File: config.mk
export PLATFORM = ihp-sg13g2
export DESIGN_NAME = irq_source_ctrl_flat
export DESIGN_NICKNAME = d
export VERILOG_FILES = /design/src/rtl/irq_source_ctrl_if.sv /design/src/rtl/irq_source_ctrl.sv /design/src/flat_wrapper.sv
export SDC_FILE = /design/constraint.sdc
export NUM_CORES = 1
export LEC_CHECK = 0
export ABC_AREA = 1
export BUFFER_PORTS_ARGS = -buffer_cell sg13g2_buf_2
export CAP_MARGIN = 20
export CORE_ASPECT_RATIO = 1.1
export CORE_MARGIN = 20
export CORE_UTILIZATION = 35
export DETAILED_ROUTE_END_ITERATION = 6
export GPL_TIMING_DRIVEN = 0
export PLACE_DENSITY = 0.66
export SYNTH_ARGS = -nofsm -noshare
export SYNTH_HDL_FRONTEND = slang
export SYNTH_SLANG_ARGS = --single-unit
File: constraint.sdc
create_clock -name clk -period 2.4 [get_ports clk]
set_input_delay 0.6 -clock clk [delete_from_list [all_inputs] [get_ports clk]]
set_output_delay 0.6 -clock clk [all_outputs]
set_load 0.005 [all_outputs]
File: src/rtl/irq_source_ctrl_if.sv
// rtl/irq_source_ctrl_if.sv - interrupt source / core / register bus signals for irq_source_ctrl
interface irq_source_ctrl_if;
    logic [7:0] src_in;
    logic       nmi_src;
    logic       irq_ack;
    logic [2:0] irq_ack_id;
    logic       nmi_ack;
    logic       cfg_we;
    logic [2:0] cfg_addr;
    logic [7:0] cfg_wdata;
    logic [7:0] cfg_rdata;
    logic [7:0] IRQ;
    logic       NMI;
    logic [2:0] irq_id;

    modport master (
        output src_in, nmi_src, irq_ack, irq_ack_id, nmi_ack, cfg_we, cfg_addr, cfg_wdata,
        input  cfg_rdata, IRQ, NMI, irq_id
    );

    modport slave (
        input  src_in, nmi_src, irq_ack, irq_ack_id, nmi_ack, cfg_we, cfg_addr, cfg_wdata,
        output cfg_rdata, IRQ, NMI, irq_id
    );
endinterface

File: src/rtl/irq_source_ctrl.sv
// rtl/irq_source_ctrl.sv - interrupt source controller; optional timer on source 7 via IRQ_TIMER_EN
module irq_source_ctrl #(
    parameter int         SYNC_STAGES  = 2,
    parameter logic [7:0] RESET_ENABLE = 8'h00
) (
    input  logic          clk,
    input  logic          rst,
    irq_source_ctrl_if.slave bus
);
    logic [8:0] sync_q [SYNC_STAGES];
    logic [8:0] hist_q;
    logic [8:0] synced;
    logic [8:0] rise;
    logic [7:0] enable_q;
    logic [7:0] mode_q;
    logic [7:0] pending_q;
    logic [7:0] pending_d;
    logic [7:0] src_level;
    logic [7:0] src_rise;
    logic [7:0] irq;
    logic [2:0] id;
    logic       nmi_q;
    logic       wr_enable;
    logic       wr_pending;
    logic       wr_mode;
    logic [7:0] timer_rd;

    assign synced     = sync_q[SYNC_STAGES-1];
    assign rise       = synced & ~hist_q;
    assign wr_enable  = bus.cfg_we && (bus.cfg_addr == 3'd0);
    assign wr_pending = bus.cfg_we && (bus.cfg_addr == 3'd1);
    assign wr_mode    = bus.cfg_we && (bus.cfg_addr == 3'd2);

    // Bit 8 of the synchroniser chain carries nmi_src.
    always_ff @(posedge clk or negedge rst) begin
        if (!rst) begin
            for (int s = 0; s < SYNC_STAGES; s++) sync_q[s] <= '0;
            hist_q <= '0;
        end else begin
            sync_q[0] <= {bus.nmi_src, bus.src_in};
            for (int s = 1; s < SYNC_STAGES; s++) sync_q[s] <= sync_q[s-1];
            hist_q <= synced;
        end
    end

`ifdef IRQ_TIMER_EN
    logic [15:0] reload_q;
    logic [15:0] cnt_q;
    logic        run_q;
    logic        auto_q;
    logic        timer_fire;

    assign timer_fire = run_q && (cnt_q == 16'd0);
    assign src_level  = {timer_fire, synced[6:0]};
    assign src_rise   = {timer_fire, rise[6:0]};
    assign timer_rd   = (bus.cfg_addr == 3'd4) ? reload_q[7:0]  :
                        (bus.cfg_addr == 3'd5) ? reload_q[15:8] :
                        (bus.cfg_addr == 3'd6) ? {6'd0, auto_q, run_q} : 8'h00;

    always_ff @(posedge clk or negedge rst) begin
        if (!rst) begin
            reload_q <= '0;
            cnt_q    <= '0;
            run_q    <= 1'b0;
            auto_q   <= 1'b0;
        end else begin
            if (bus.cfg_we && bus.cfg_addr == 3'd4) reload_q[7:0]  <= bus.cfg_wdata;
            if (bus.cfg_we && bus.cfg_addr == 3'd5) reload_q[15:8] <= bus.cfg_wdata;
            // A control write takes precedence over the running countdown.
            if (bus.cfg_we && bus.cfg_addr == 3'd6) begin
                run_q  <= bus.cfg_wdata[0];
                auto_q <= bus.cfg_wdata[1];
                if (bus.cfg_wdata[0]) cnt_q <= reload_q;
            end else if (run_q) begin
                if (cnt_q == 16'd0) begin
                    if (auto_q) cnt_q <= reload_q;
                    else        run_q <= 1'b0;
                end else begin
                    cnt_q <= cnt_q - 16'd1;
                end
            end
        end
    end
`else
    assign src_level = synced[7:0];
    assign src_rise  = rise[7:0];
    assign timer_rd  = 8'h00;
`endif

    // Edge mode: a set event in the same cycle as a clear wins.
    always_comb begin
        pending_d = pending_q;
        for (int i = 0; i < 8; i++) begin
            if (mode_q[i]) begin
                pending_d[i] = src_level[i];
            end else begin
                pending_d[i] = src_rise[i] |
                    (pending_q[i] & ~((bus.irq_ack && bus.irq_ack_id == 3'(i)) ||
                                      (wr_pending && bus.cfg_wdata[i])));
            end
        end
    end

    always_ff @(posedge clk or negedge rst) begin
        if (!rst) begin
            enable_q  <= RESET_ENABLE;
            mode_q    <= '0;
            pending_q <= '0;
            nmi_q     <= 1'b0;
        end else begin
            if (wr_enable) enable_q <= bus.cfg_wdata;
            if (wr_mode)   mode_q   <= bus.cfg_wdata;
            pending_q <= pending_d;
            if (rise[8])          nmi_q <= 1'b1;
            else if (bus.nmi_ack) nmi_q <= 1'b0;
        end
    end

    assign irq = pending_q & enable_q;

    always_comb begin
        id = 3'd0;
        for (int i = 7; i >= 0; i--) begin
            if (irq[i]) id = 3'(i);
        end
    end

    always_comb begin
        case (bus.cfg_addr)
            3'd0:    bus.cfg_rdata = enable_q;
            3'd1:    bus.cfg_rdata = pending_q;
            3'd2:    bus.cfg_rdata = mode_q;
            3'd3:    bus.cfg_rdata = {|irq, nmi_q, 3'b000, id};
            3'd4,
            3'd5,
            3'd6:    bus.cfg_rdata = timer_rd;
            default: bus.cfg_rdata = 8'h00;
        endcase
    end

    assign bus.IRQ    = irq;
    assign bus.NMI    = nmi_q;
    assign bus.irq_id = id;
endmodule
File: src/flat_wrapper.sv
// flat-port wrapper written by rule: the top's interface ports become plain ports
module irq_source_ctrl_flat 
#(
    parameter int         SYNC_STAGES  = 2,
    parameter logic [7:0] RESET_ENABLE = 8'h00
)
  (clk, rst, bus_src_in, bus_nmi_src, bus_irq_ack, bus_irq_ack_id, bus_nmi_ack, bus_cfg_we, bus_cfg_addr, bus_cfg_wdata, bus_cfg_rdata, bus_IRQ, bus_NMI, bus_irq_id);
  irq_source_ctrl_if bus_i ();
  input  logic clk;
  input  logic rst;
  input wire logic [$bits(bus_i.src_in)-1:0] bus_src_in;
  input wire logic [$bits(bus_i.nmi_src)-1:0] bus_nmi_src;
  input wire logic [$bits(bus_i.irq_ack)-1:0] bus_irq_ack;
  input wire logic [$bits(bus_i.irq_ack_id)-1:0] bus_irq_ack_id;
  input wire logic [$bits(bus_i.nmi_ack)-1:0] bus_nmi_ack;
  input wire logic [$bits(bus_i.cfg_we)-1:0] bus_cfg_we;
  input wire logic [$bits(bus_i.cfg_addr)-1:0] bus_cfg_addr;
  input wire logic [$bits(bus_i.cfg_wdata)-1:0] bus_cfg_wdata;
  output wire logic [$bits(bus_i.cfg_rdata)-1:0] bus_cfg_rdata;
  output wire logic [$bits(bus_i.IRQ)-1:0] bus_IRQ;
  output wire logic [$bits(bus_i.NMI)-1:0] bus_NMI;
  output wire logic [$bits(bus_i.irq_id)-1:0] bus_irq_id;
  assign bus_i.src_in = bus_src_in;
  assign bus_i.nmi_src = bus_nmi_src;
  assign bus_i.irq_ack = bus_irq_ack;
  assign bus_i.irq_ack_id = bus_irq_ack_id;
  assign bus_i.nmi_ack = bus_nmi_ack;
  assign bus_i.cfg_we = bus_cfg_we;
  assign bus_i.cfg_addr = bus_cfg_addr;
  assign bus_i.cfg_wdata = bus_cfg_wdata;
  assign bus_cfg_rdata = bus_i.cfg_rdata;
  assign bus_IRQ = bus_i.IRQ;
  assign bus_NMI = bus_i.NMI;
  assign bus_irq_id = bus_i.irq_id;
  irq_source_ctrl #(.SYNC_STAGES(SYNC_STAGES), .RESET_ENABLE(RESET_ENABLE)) u_core (.clk(clk), .rst(rst), .bus(bus_i));
endmodule
File: ihp-sg13g2_excerpts/config.mk
# Excerpt of ihp-sg13g2/config.mk
# The design's config.mk overrides what is set with ?=.
export DONT_USE_CELLS += \
sg13g2_lgcp_1 \
sg13g2_sighold \
sg13g2_slgcp_1 \
sg13g2_dfrbp_2
export IO_PLACER_V ?= Metal2
export IO_PLACER_H ?= Metal3
export CORE_MARGIN ?= 17.5
export PLACE_DENSITY ?= 0.65
export MIN_ROUTING_LAYER    ?= Metal2
export MAX_ROUTING_LAYER    ?= Metal5
File: ihp-sg13g2_excerpts/tech.lef
# Excerpt of ihp-sg13g2/lef/sg13g2_tech.lef
LAYER Metal2
  TYPE ROUTING ;
  DIRECTION VERTICAL ;
  PITCH 0.48 ;
  WIDTH 0.20 ;
END Metal2
LAYER Metal3
  TYPE ROUTING ;
  DIRECTION HORIZONTAL ;
  PITCH 0.42 ;
  WIDTH 0.20 ;
END Metal3
LAYER Metal4
  TYPE ROUTING ;
  DIRECTION VERTICAL ;
  PITCH 0.48 ;
  WIDTH 0.20 ;
END Metal4
LAYER Metal5
  TYPE ROUTING ;
  DIRECTION HORIZONTAL ;
  PITCH 0.42 ;
  WIDTH 0.20 ;
END Metal5
# Excerpt of ihp-sg13g2/lef/sg13g2_stdcell.lef
SITE CoreSite
  CLASS CORE ;
  SIZE 0.48 BY 3.78 ;
END CoreSite
File: ihp-sg13g2_excerpts/setRC.tcl
# Excerpt of ihp-sg13g2/setRC.tcl
# kohm/um and pF/um, for estimates until the routed wires are extracted.
set_layer_rc -layer Metal2 -resistance 2.53519E-03 -capacitance 1.69121E-04
set_layer_rc -layer Metal3 -resistance 1.54329E-03 -capacitance 1.82832E-04
set_layer_rc -layer Metal4 -resistance 6.31424E-04 -capacitance 1.66454E-04
set_layer_rc -layer Metal5 -resistance 6.84051E-04 -capacitance 8.57431E-05
set_wire_rc -signal -resistance 2.07259E-03 -capacitance 1.73072E-04
set_wire_rc -clock -resistance 2.48603E-03 -capacitance 1.44812E-04
File: ihp-sg13g2_excerpts/cells.lib
/* Excerpt of the cell library that the flow read, with its values unchanged. Cells: for some kinds
   of gate, the type with the most total area after synthesis of run 1. Some cells of the worst
   setup path after synthesis of run 1 are included. Some of that path's arcs have their delay
   table, with only the index points near the path's slews and loads. Of an arc's conditions, only
   those that set its delay on the path are kept. Further tables are examples, with their first few
   index points only. Other cells, attributes and tables are omitted. */
/* ihp-sg13g2/lib/sg13g2_stdcell_typ_1p20V_25C.lib */
library (sg13g2_stdcell_typ_1p20V_25C) {
  delay_model : table_lookup;
  capacitive_load_unit (1,pf);
  leakage_power_unit : "1pW";
  time_unit : "1ns";
  voltage_unit : "1V";
  nom_temperature : 25;
  nom_voltage : 1.2;
  operating_conditions (sg13g2_stdcell_typ_1p20V_25C) {
    process : 1;
    temperature : 25;
    voltage : 1.2;
  }
  power_lut_template (POWER_7x7ds1) {
    variable_1 : input_transition_time;
    variable_2 : total_output_net_capacitance;
  }
  lu_table_template (TIMING_DELAY_7x7ds1) {
    variable_1 : input_net_transition;
    variable_2 : total_output_net_capacitance;
  }
  power_lut_template (passive_POWER_7x1ds1) {
    variable_1 : input_transition_time;
  }
  cell (sg13g2_a221oi_1) {
    area : 14.5152;
    pin (Y) {
      direction : "output";
      function : "!((A1*A2)+(B1*B2)+C1)";
      max_capacitance : 0.3;
      timing () {
        related_pin : "C1";
        timing_sense : negative_unate;
        timing_type : combinational;
        when : "(!A1 * !A2 * B1 * !B2)";
        cell_fall (TIMING_DELAY_7x7ds1) {
          index_1 ("0.0186, 0.0966");
          index_2 ("0.001, 0.0234, 0.039");
          values ( \
            "0.0251661, 0.0766591, 0.111326", \
            "0.0502462, 0.123242, 0.160686" \
          );
        }
      }
    }
    pin (A1) {
      direction : "input";
      capacitance : 0.00296655;
    }
    pin (A2) {
      direction : "input";
      capacitance : 0.00300247;
    }
    pin (B1) {
      direction : "input";
      capacitance : 0.00292453;
    }
    pin (B2) {
      direction : "input";
      capacitance : 0.00302059;
    }
    pin (C1) {
      direction : "input";
      capacitance : 0.0028559;
    }
  }
  cell (sg13g2_and2_1) {
    area : 9.072;
    pin (X) {
      direction : "output";
      function : "(A*B)";
      max_capacitance : 0.3;
      timing () {
        related_pin : "A";
        timing_sense : positive_unate;
        timing_type : combinational;
        cell_rise (TIMING_DELAY_7x7ds1) {
          index_1 ("0.174, 0.3294");
          index_2 ("0.001, 0.0234");
          values ( \
            "0.119611, 0.190195", \
            "0.149466, 0.222967" \
          );
        }
      }
    }
    pin (A) {
      direction : "input";
      capacitance : 0.00254256;
    }
    pin (B) {
      direction : "input";
      capacitance : 0.00253612;
    }
  }
  cell (sg13g2_dfrbpq_1) {
    area : 48.9888;
    cell_leakage_power : 510.516;
    pin (Q) {
      direction : "output";
      function : "IQ";
      max_capacitance : 0.3;
    }
    pin (CLK) {
      direction : "input";
      capacitance : 0.00276968;
      internal_power () {
        rise_power (passive_POWER_7x1ds1) {
          index_1 ("0.0186, 0.0966");
          values ( \
            "0.0110468, 0.0106605" \
          );
        }
      }
    }
    pin (D) {
      direction : "input";
      capacitance : 0.00141962;
    }
    pin (RESET_B) {
      direction : "input";
      capacitance : 0.00508666;
    }
    ff (IQ,IQN) {
      clear : "RESET_B'";
      clocked_on : "CLK";
      next_state : "D";
    }
  }
  cell (sg13g2_inv_2) {
    area : 7.2576;
    pin (Y) {
      direction : "output";
      function : "!(A)";
      max_capacitance : 0.6;
      timing () {
        related_pin : "A";
        timing_sense : negative_unate;
        timing_type : combinational;
        cell_fall (TIMING_DELAY_7x7ds1) {
          index_1 ("0.0186, 0.0966, 0.174");
          index_2 ("0.001, 0.0468");
          values ( \
            "0.0173028, 0.0716669", \
            "0.0342181, 0.117249", \
            "0.0429622, 0.15119" \
          );
        }
      }
    }
    pin (A) {
      direction : "input";
      capacitance : 0.00567488;
    }
  }
  cell (sg13g2_nand2_1) {
    area : 7.2576;
    cell_leakage_power : 81.2456;
    pin (Y) {
      direction : "output";
      function : "!(A*B)";
      max_capacitance : 0.3;
      internal_power () {
        related_pin : "B";
        rise_power (POWER_7x7ds1) {
          index_1 ("0.0186, 0.0966");
          index_2 ("0.001, 0.0234");
          values ( \
            "0.00191815, 0.00206323", \
            "0.00176814, 0.00192937" \
          );
        }
      }
    }
    pin (A) {
      direction : "input";
      capacitance : 0.00288593;
    }
    pin (B) {
      direction : "input";
      capacitance : 0.00297812;
    }
  }
  cell (sg13g2_nor3_2) {
    area : 16.3296;
    pin (Y) {
      direction : "output";
      function : "!(A+B+C)";
      max_capacitance : 0.6;
      timing () {
        related_pin : "C";
        timing_sense : negative_unate;
        timing_type : combinational;
        cell_rise (TIMING_DELAY_7x7ds1) {
          index_1 ("0.0186, 0.0966");
          index_2 ("0.001, 0.0468");
          values ( \
            "0.0462979, 0.253526", \
            "0.0695274, 0.282839" \
          );
        }
      }
    }
    pin (A) {
      direction : "input";
      capacitance : 0.00575969;
    }
    pin (B) {
      direction : "input";
      capacitance : 0.0057518;
    }
    pin (C) {
      direction : "input";
      capacitance : 0.00557185;
    }
  }
  cell (sg13g2_o21ai_1) {
    area : 9.072;
    cell_leakage_power : 126.64;
    pin (Y) {
      direction : "output";
      function : "!((A1+A2)*B1)";
      max_capacitance : 0.3;
    }
    pin (A1) {
      direction : "input";
      capacitance : 0.00337155;
    }
    pin (A2) {
      direction : "input";
      capacitance : 0.0033406;
    }
    pin (B1) {
      direction : "input";
      capacitance : 0.00320963;
    }
  }
}
-- Word level (Yosys, flattened, before mapping)
Cells that the tools add are included.
- memories kept: 0
- register bits: 52
- output and inout bits: 20
- word-level logic and storage cells: 94
- latch bits: 0
- memory bits (writable): 0
- input port bits: 28
- ROM bits: 0
- order comparisons: 0
- shift-type cells: 0
- add/subtract/negate cells: 0
- reductions and logical operators: 31
- $mul: 0
- multiplexer cells: 19
- equality and inequality tests: 10
- bitwise operators: 27
- divide/modulo/power cells: 0
- operators with widths (operator ; number):
    $pmux 8 s4 ; 1
    $mux 3 ; 8
    $logic_and 1x1->1 ; 19
    $eq 3x2->1 const B ; 4
    $eq 3x3->1 const B ; 4
    $mux 1 ; 10
    $and 9x9->9 ; 1
    $not 9->9 ; 1
    $and 1x1->1 ; 8
    $and 8x8->8 ; 1
    $logic_or 1x1->1 ; 8
    $not 1->1 ; 8
    $or 1x1->1 ; 8
    $reduce_or 8->1 ; 1
    $eq 3x1->1 const B ; 2
    $logic_not 3->1 ; 2
    $reduce_bool 2->1 ; 1

-- Longest topological paths before layout
Gate-level depths: netlist of run 1.
- word-level depth: 10
- depth in mapped cells: 10
- mapped depth without buffers: 10

-- Worst setup path before layout of run 1
OpenSTA, ideal clock, no wires.
- path type: input to output
- start point: input bus_cfg_addr[0]
- end point: output bus_cfg_rdata[0]
- path slack: 773 ps
- buffers on the path: 0
- required time: 1800 ps
- arrival time: 1027 ps
- stages: 5
- cells stage by stage: inv_2 -> nor3_2 -> and2_1 -> a221oi_1 -> nand2_1
- longest elaborated chain between the ends: 2
- elaborated cells on any way between the ends: 5
- those cells by class: eq/ne: 3; mux: 1; reduce/logical: 1
- ends and longest elaborated chain (item ; RTL line ; source):
    start: declaration ; flat_wrapper.sv:17 ; input wire logic [$bits(bus_i.cfg_addr)-1:0] bus_cfg_addr;
    $eq 3x1->1 (tied with other cells) ; irq_source_ctrl.sv:129 ; case (bus.cfg_addr)
    $pmux 8 s4 * ; irq_source_ctrl.sv:129 ;
    end: declaration ; flat_wrapper.sv:19 ; output wire logic [$bits(bus_i.cfg_rdata)-1:0] bus_cfg_rdata;
Every way passes the cells marked *; elsewhere a longest branch is shown, timed or not.

-- Final worst setup path of run 1
- start point: input bus_cfg_addr[0]
- end point: output bus_cfg_rdata[7]
Same word-level chain as after synthesis.

-- The excerpt's cells in the synthesized netlist of run 1
- cells by type (library cell ; number ; area (um^2)):
    dfrbpq_1 ; 52 ; 2547.4
    nand2_1 ; 64 ; 464.5
    o21ai_1 ; 35 ; 317.5
    nor3_2 ; 3 ; 49.0
    a221oi_1 ; 2 ; 29.0
    and2_1 ; 2 ; 18.1
    inv_2 ; 2 ; 14.5
    other types (11) ; 75 ; 571.5
    total ; 235 ; 4011.6

-- Cell delays on the worst setup path before layout of run 1
OpenSTA, ideal clock, no wires.
- path type: input to output
- input arrival: 0.6000 ns
- arc by arc (library cell ; timing arc ; edges ; input transition (ns) ; fanout ; output load (pF) ; cell delay (ns) ; arrival at the output (ns)):
    inv_2 ; A->Y ; rise->fall ; 0.0000 ; 2 ; 0.0084 ; 0.0210 ; 0.6210
    nor3_2 ; C->Y ; fall->rise ; 0.0158 ; 9 ; 0.0287 ; 0.1708 ; 0.7918
    and2_1 ; A->X ; rise->rise ; 0.2115 ; 1 ; 0.0029 ; 0.1330 ; 0.9247
    a221oi_1 ; C1->Y ; rise->fall ; 0.0332 ; 1 ; 0.0029 ; 0.0345 ; 0.9592
    nand2_1 ; B->Y ; fall->rise ; 0.1003 ; 1 ; 0.0050 ; 0.0676 ; 1.0268
- arrival time: 1.0268 ns
- required time: 1.8000 ns
- path slack: 0.7732 ns

==> results of run 1 <==
-- registers in the layout, summed over array words and instances, names as in the netlist --
register and flops:
u_core.bus.NMI 1, u_core.pending_q 8, u_core.sync_q 9, u_core.mode_q 8
u_core.hist_q 9, u_core.synced 9, u_core.enable_q 8
-- power by group --
part           switching [uW]  internal, uW  total, uW
sequential               43.7          1270       1310
combinational             130           106        236
clock                     186           143        329
total                     360          1520       1880
-- cell type report --
cell class / instances / area, um2
fill: 676 / 6080
buffer: 2 / 29.0
sequential: 52 / 2550
multi-input combinational: 143 / 1220
timing repair buffer: 61 / 528
clock inverter: 4 / 21.8
clock buffer: 9 / 131
inverter: 38 / 216
-- cell families after synthesis --
kind of cell	after synthesis	share of synthesized area, %
buf+inv	40	6.11
simple gates	104	21.3
flops	52	63.5
compound gates	39	9.09
-- synthesized netlist by cell type, drive strengths merged --
cell type / count
nand2: 67
dfrbpq: 52
inv: 38
o21ai: 35
nand3: 9
nor3: 8
nand4: 5
nor2: 5
nand2b: 4
nor2b: 4
a21oi: 2
a221oi: 2
and2: 2
buf: 2
-- through the flow --
step | std cells | total power (uW) | setup slack (ns)
6_report | 309 | 1880 | 0.437
4_1_cts | 309 | 1900 | 0.421
3_3_place_gp | 282 | 1560 | 0.419
3_5_place_dp | 296 | 1570 | 0.422
2_1_floorplan | 235 | 1450 | 0.773
5_1_grt | 309 | 1960 | 0.365
-- worst register-to-register path: cells and delay by family, from the launching register on --
family,cells,stage delay (ns)
compound gates,1,0.09
flops,1,0.22
simple gates,2,0.18
-- worst paths after layout --
kind / from / end / cells past startpoint
worst max-delay path: bus_cfg_addr[0] / bus_cfg_rdata[7] / 6
worst min-delay path: u_core.sync_q[14]$_DFF_PN0_ / u_core.synced[5]$_DFF_PN0_ / 0
worst max register to register: u_core.mode_q[0]$_DFFE_PN0P_ / u_core.pending_q[0]$_DFF_PN0_ / 3
worst min register to register: u_core.sync_q[14]$_DFF_PN0_ / u_core.synced[5]$_DFF_PN0_ / 0
max in group asynchronous: rst / u_core.sync_q[17]$_DFF_PN0_ / 5
min in group asynchronous: rst / u_core.enable_q[2]$_DFFE_PN0P_ / 3
-- routing by layer --
| layer | track usage [%] | wire length (um) |
|---|---|---|
| Metal2 | 12.7 | 4130 |
| Metal3 | 8.53 | 3690 |
| Metal4 | 0 | 100 |
| Metal5 | 0 | 0 |
==> impl_results.md, run 1 <==
- CTS buffer count: 9
- Final GP Congestion: 0.492
- CTS root buf: buf_4
- Layout Nets: 335
- FMAX: 509 MHz
- Startpoint types: input port
- Gr ovfl total: 0
- Port buffer count: 47
- Cell Pwr Density: 401 mW/mm2
- Delay-heaviest family, CP: simple AND/OR/NAND/NOR gates
- Number of global-route vias before repair: 1831
- Inserted Diodes: 0
- CP max stage cell: nor3_1
- Residual DRC: 0
- Most frequent CP cell: buf_2
- Initial core utilization: 37.2%
- Cell breakdown of the critical path: buf_2, inv_2, nor3_1, o21ai_1, nand4_1, buf_2
- Worst Tran Pin Value: 0.410 ns
- Synth top area cells: dfrbpq_1 (64%), nand2_1 (12%), o21ai_1 (7.9%), inv_1 (4.7%), nand3_1 (2.0%)
- Slew margin rel.: 83.7%
- Most common cell after layout, fill and taps aside: nand2_1
- Largest net degree at the start of global routing: 9
- Synth Instances: 235
- CP max stage delay: 0.34 ns
- Wire length per cell: 25.6 um
- Clk Latency, worst-skew pair: 0.24 ns
- R2r setup slk: 1.80 ns
- CTS tree: done
- Setup Fix Bufs, Post-CTS: 0
- Core ar.: 0.0108 mm2
- Setup skew after layout: 0.00614 ns
- DRT iter0 DRCs: 70
- Net Count, Synth: 263
- Warnings, synthesis: 1
- Final worst path period share: 81.8%
- Hold Buf Count CTS: 0
- Clock transition at path regs: 0.04 ns
- Synth cell types: 18
- Slew Limit Fails: 0
- Htree depth: 3
- Critical Path AT: 1.36 ns
- Post-synthesis sequential area ratio: 63.5%
- Core Rows: 28
- Min Tclk post-route: 1.96 ns
- Fin Hold WS: 0.196 ns
- WP buf/inv: 3
- Worst setup EP type: output pin
- DR vias: 1712
- RSZ-0062 raised after global routing: false
- Leakage: 0.398 uW
- Tot GR Track Use: 5.21%
- Routed WL: 7910 um
- Antenna Violating Nets Remaining: 0
- Clk buf depth: 2
- Final setup vio count: 0
- Post-DP HPWL: 6150 um
- Setup_tns: 0 ns
- Peak supply drop: 0.00261 V
- Critical Path Fanout Max: 5
- Outcome: finished, final reports clean
- Synth top area share: 63.5%
- Final instance area: 0.00469 mm2
- Clock Sink Count: 52
- First-pass GRT wire length: 12100 um
- I/O Pins: 48
- Post-cts gate resize count: 0
- Ratio of cells with drive above 1 in the final layout: 21.7%
- Max_cap viols: 0
- Die ar.: 0.0216 mm2
- DR pass1 iterations: 4
- Die width: 142 um
- Critical path data required time: 1.80 ns
- Tap Cells: 0
- Max-fanout violation count: 0
- Hold WC Path Type: flip-flop to flip-flop
- Post-synthesis cell area: 0.00401 mm2
- Final Hold Fails: 0
- Post-synth top area cell: dfrbpq_1
- Area growth from synthesis to layout: 17.0%
- DR vias/cell: 5.54
- Crit path kind: input port to output pin
- Initial antenna violation count: 0
- Die Ht: 152 um
- Final Util: 43.6%
- Commonest non-fill, non-tap cells in the layout: nand2_1 (64), dfrbpq_1 (52), buf_2 (47)
- Syn Area/Cell: 17.1 um2
- #FFs+latches synth: 52
- DP Area: 0.00454 mm2
Note: power is estimated with default switching activity, not from simulation.
==> run 2: changes to the inputs <==
PLACE_DENSITY = 0.68   (was 0.66)
clock period = 1.68 ns   (was 2.4 ns; I/O delays follow)
==> run 2 against run 1 <==
Against the previous run:
- combinational power is 42% higher
- register-to-register slack worse by 0.73 ns
- setup slack worse by 0.38 ns
- critical path depth stayed put
- total power is 43% higher
- non-clock buffer count is 1 higher
- routed wire length is 2.1% lower
- sequential share of layout area is 0.084 points lower
- clock-buffer cell count stayed put
- clock skew is 0.0015 ns higher
==> impl_results.md, run 2 (synthesis gave the netlist of run 1 again) <==
- Clk Latency, worst-skew pair: 0.24 ns
- FMAX: 615 MHz
- FF+latch area: 0.00255 mm2
- Initial core utilization: 37.2%
- CP max stage cell: nor3_1
- Die width: 142 um
- End of the worst hold path: u_core.synced[4]$_DFF_PN0_
- Final setup vio count: 0
- Final Util: 43.6%
- R2r setup slk: 1.07 ns
- Int Pwr: 2170 uW
- Sw Share: 19.0%
- First-pass GRT wire length: 11600 um
- Hold Path Stages: 0
- Leakage: 0.399 uW
- Sequential Power Share: 70.1%
- Critical Path Fanout Max: 5
- Initial antenna violation count: 0
- Cell breakdown of the critical path: buf_2, inv_2, nor3_1, nand2_1, nand4_1, buf_2
- Combinational power share: 12.5%
- DR pass1 iterations: 4
- Crit path kind: input port to output pin
- FILL cells: 666
- Slew margin rel.: 83.0%
- Core Rows: 28
- Critical Path AT: 1.21 ns
- Outcome: finished, final reports clean
- DP Area: 0.00455 mm2
- Slew Limit Fails: 0
- Number of global-route vias before repair: 1783
- Tap Cells: 0
- Min Tclk post-route: 1.63 ns
- Htree depth: 3
- Min-delay src: u_core.sync_q[13]$_DFF_PN0_
- Max_cap viols: 0
- Clock Sink Count: 52
- Peak supply drop: 0.00403 V
- R2r startpoint: u_core.mode_q[0]$_DFFE_PN0P_
- Clock power frac: 17.4%
- Layout Nets: 336
- Final instance area: 0.00470 mm2
- DRT iter0 DRCs: 61
- Setup skew after layout: 0.00766 ns
- Worst reg2reg endpoint: u_core.pending_q[0]$_DFF_PN0_
- Multi-input logic area: 0.00122 mm2
- DR vias/cell: 5.65
- Antenna Violating Nets Remaining: 0
- Final Hold Fails: 0
- DR vias: 1751
- Hold Buf Count CTS: 0
- RSZ-0062 raised after global routing: false
- Most frequent CP cell: buf_2
- Die Ht: 152 um
- Ratio of cells with drive above 1 in the final layout: 21.6%
- CTS tree: done
- Largest net degree at the start of global routing: 9
- Worst setup EP type: output pin
- Most common cell after layout, fill and taps aside: nand2_1
- Fin Hold WS: 0.197 ns
- Metal4 WL post-DR: 258 um
- Critical path data required time: 1.26 ns
- Port buffer count: 47
- Net switching power figure: 510 uW
- Reg2reg path depth: 3
- CTS buffer count: 9
- Metal3 WL: 3630 um
- Post-DP HPWL: 6040 um
- Commonest non-fill, non-tap cells in the layout: nand2_1 (64), dfrbpq_1 (52), buf_2 (47)
- Core ar.: 0.0108 mm2
- Final worst path period share: 96.9%
- Tot GR Track Use: 4.95%
- Clk buf depth: 2
- Max-fanout violation count: 0
- WL Metal2: 3860 um
- Startpoint types: input port
- Residual DRC: 0
- CTS root buf: buf_4
- Setup Fix Bufs, Post-CTS: 0
- Inserted Diodes: 0
- Die ar.: 0.0216 mm2
- Final GP Congestion: 0.490
- I/O Pins: 48
- Hold WC Path Type: flip-flop to flip-flop
- Wire length per cell: 25.0 um
- CP max stage delay: 0.35 ns
- Area growth from synthesis to layout: 17.1%
- Power after layout: 2680 uW
- Gr ovfl total: 0
- Clock transition at path regs: 0.05 ns
- Post-cts gate resize count: 0
- Setup_tns: 0 ns
- Routed WL: 7750 um
- Worst Tran Pin Value: 0.425 ns
- Cell Pwr Density: 571 mW/mm2
## run 2: cell types whose count changed in the layout (fill, tap and decap cells not counted), sizes merged
cell | previous run | this run
buf | 72 | 73
## run 2: final cells by class
type	count	area share (%)
multi-input combinational	143	25.9
timing repair buffer	62	11.4
sequential	52	54.2
inverter	38	4.59
clock inverter	4	0.463
buffer	2	0.618
clock buffer	9	2.78
## run 2: worst max-delay path, delay by kind of cell
kind                   cells  cell delay [ns]
and+or+nand+nor            3             0.58
buffers and inverters      3             0.21
## run 2: worst max-delay path by stage
stage | from | end | slack [ns] | depth (start not counted)
after floorplan | bus_cfg_addr[0] | bus_cfg_rdata[0] | 0.41 | 5
after global placement | bus_cfg_addr[2] | bus_cfg_rdata[0] | 0.08 | 6
after detailed placement | bus_cfg_addr[1] | u_core.mode_q[3]$_DFFE_PN0P_ | 0.009 | 8
after CTS | bus_cfg_addr[0] | bus_cfg_rdata[1] | 0.08 | 6
after global routing | bus_cfg_addr[0] | bus_cfg_rdata[1] | 0.04 | 6
final | bus_cfg_addr[0] | bus_cfg_rdata[1] | 0.05 | 6
## run 2: layer usage
metal / track usage [%] / part of all wire [%]
Metal3: 8.38 / 47
Metal5: 0 / 0
Metal4: 0 / 3.3
Metal2: 11.7 / 50
## run 2: stage by stage
stage | cells | setup WS (ns)
2_1_floorplan | 235 | 0.413
3_3_place_gp | 282 | 0.0763
3_5_place_dp | 297 | 0.00885
4_1_cts | 310 | 0.0786
5_1_grt | 310 | 0.0355
6_report | 310 | 0.0529
## run 2: power by group through the flow
stage	sequential [uW]	clock [uW]	combinational, uW
floorplan	1880	0	183
global placement	1900	0	325
detailed placement	1900	0	340
CTS	1880	481	342
global route	1890	517	379
finish	1880	468	335
==> run 3: changes to the inputs <==
CORE_MARGIN = 17   (was 20)
==> run 3 against run 2 <==
Against the previous run:
- clock-buffer cell count stayed put
- sequential power about the same
- flip-flop and latch count is the same
- sequential share of layout area hardly changed
- largest cell class unchanged
- largest power group unchanged
==> impl_results.md, run 3 (synthesis gave the netlist of run 1 again) <==
- Residual DRC: 0
- Area growth from synthesis to layout: 17.1%
- Min Tclk post-route: 1.60 ns
- Peak supply drop: 0.00469 V
- Core ar.: 0.0112 mm2
- FMAX: 626 MHz
- Startpoint types: input port
- Sw Share: 18.8%
- Slew margin rel.: 83.7%
- Ratio of cells with drive above 1 in the final layout: 22.0%
- Cell Pwr Density: 570 mW/mm2
- Combinational power share: 12.7%
- First-pass GRT wire length: 12100 um
- WL Metal2: 4040 um
- Sequential Power Share: 70.3%
- DRT iter0 DRCs: 124
- Critical Path AT: 1.18 ns
- Tap Cells: 0
- Post-DP HPWL: 6160 um
- Int Pwr: 2170 uW
- RSZ-0062 raised after global routing: false
- Max_cap viols: 0
- Gr ovfl total: 0
- Final worst path period share: 95.2%
- Clock Sink Count: 52
- Largest net degree at the start of global routing: 9
- CTS root buf: buf_4
- DR pass1 iterations: 4
- Crit path kind: input port to output pin
- Port buffer count: 47
- Clock transition at path regs: 0.05 ns
- Commonest non-fill, non-tap cells in the layout: nand2_1 (63), dfrbpq_1 (52), buf_2 (47)
- Slew Limit Fails: 0
- Inserted Diodes: 0
- Initial antenna violation count: 0
- Max-fanout violation count: 0
- Worst setup EP type: output pin
- Setup skew after layout: 0.00232 ns
- Fin Hold WS: 0.196 ns
- Die width: 136 um
- Leakage: 0.415 uW
- Critical path data required time: 1.26 ns
- DR vias/cell: 5.62
- Die ar.: 0.0199 mm2
- Critical Path Fanout Max: 5
- Routed WL: 7810 um
- CTS tree: done
- Setup_tns: 0 ns
- Most common cell after layout, fill and taps aside: nand2_1
- Clk buf depth: 2
- Metal3 WL: 3530 um
- Clk Latency, worst-skew pair: 0.23 ns
- Htree depth: 3
- Net switching power figure: 502 uW
- Outcome: finished, final reports clean
- Core Rows: 29
- Final GP Congestion: 0.473
- Final setup vio count: 0
- Antenna Violating Nets Remaining: 0
- Initial core utilization: 36.0%
- Clock power frac: 17.0%
- Layout Nets: 335
- Tot GR Track Use: 5.66%
- Metal4 WL post-DR: 235 um
- Final Hold Fails: 0
- Wire length per cell: 25.3 um
- Setup Fix Bufs, Post-CTS: 0
- DP Area: 0.00454 mm2
- CTS buffer count: 9
- Final instance area: 0.00470 mm2
- DR vias: 1737
- Die Ht: 146 um
- I/O Pins: 48
- Worst Tran Pin Value: 0.408 ns
- Number of global-route vias before repair: 1858
- Hold WC Path Type: flip-flop to flip-flop
## run 3: cell types whose count changed in the layout (fill, tap and decap cells not counted), sizes merged
cell  previous run  this run
buf             73        72
## run 3: critical path, cell delays in order
cell,delay [ns]
buf_2,0.08
inv_2,0.04
nor3_1,0.34
nand3_1,0.15
nand2_1,0.07
buf_2,0.08
## run 3: path summary, 6_finish.rpt
path                                         startpoint                            end  slack [ns]  cells past startpoint
hold / removal              u_core.sync_q[16]$_DFF_PN0_     u_core.synced[7]$_DFF_PN0_        0.20                      0
setup reg to reg           u_core.mode_q[0]$_DFFE_PN0P_  u_core.pending_q[0]$_DFF_PN0_        1.08                      3
min in group asynchronous                           rst    u_core.sync_q[15]$_DFF_PN0_        0.49                      2
max in group asynchronous                           rst    u_core.sync_q[17]$_DFF_PN0_        0.65                      4
setup / recovery                        bus_cfg_addr[0]               bus_cfg_rdata[0]        0.08                      6
hold reg to reg             u_core.sync_q[16]$_DFF_PN0_     u_core.synced[7]$_DFF_PN0_        0.20                      0
## run 3: area by class of cell
class	count	area [um2]
multi-input combinational	143	1220
timing repair buffer	61	528
inverter	38	216
clock buffer	9	131
sequential	52	2550
clock inverter	4	21.8
buffer	2	29.0
fill	743	6460
## run 3: per-stage QoR
stage	worst slack, ns	util, %	instances	total power (uW)
finish	0.0814	42.1	309	2680
global route	0.00453	42.1	309	2810
CTS	0.0805	42.1	309	2710
detailed placement	0.0170	40.7	296	2240
global placement	0.0556	39.8	282	2220
floorplan	0.413	-	235	2060
## run 3: power groups by stage
| stage | Sequential, uW | Combinational, uW | Clock, uW |
|---|---|---|---|
| 2_1_floorplan | 1880 | 183 | 0 |
| 3_3_place_gp | 1900 | 324 | 0 |
| 3_5_place_dp | 1900 | 342 | 0 |
| 4_1_cts | 1880 | 343 | 484 |
| 5_1_grt | 1890 | 386 | 530 |
| 6_report | 1880 | 339 | 455 |
## run 3: per-layer routing
layer | global-route usage, % | share of wire (%) | vias to the layer above
Metal1 | - | - | 942
Metal3 | 9.30 | 45 | 40
Metal4 | 0 | 3.0 | 0
Metal2 | 13.7 | 52 | 755
Metal5 | 0 | 0 | -
## run 3: what timing repair did
item / in CTS / in global routing
endpoints found under the setup margin: 0 / 1
resized for setup: 0 / 1
hold buffers: 0 / 0
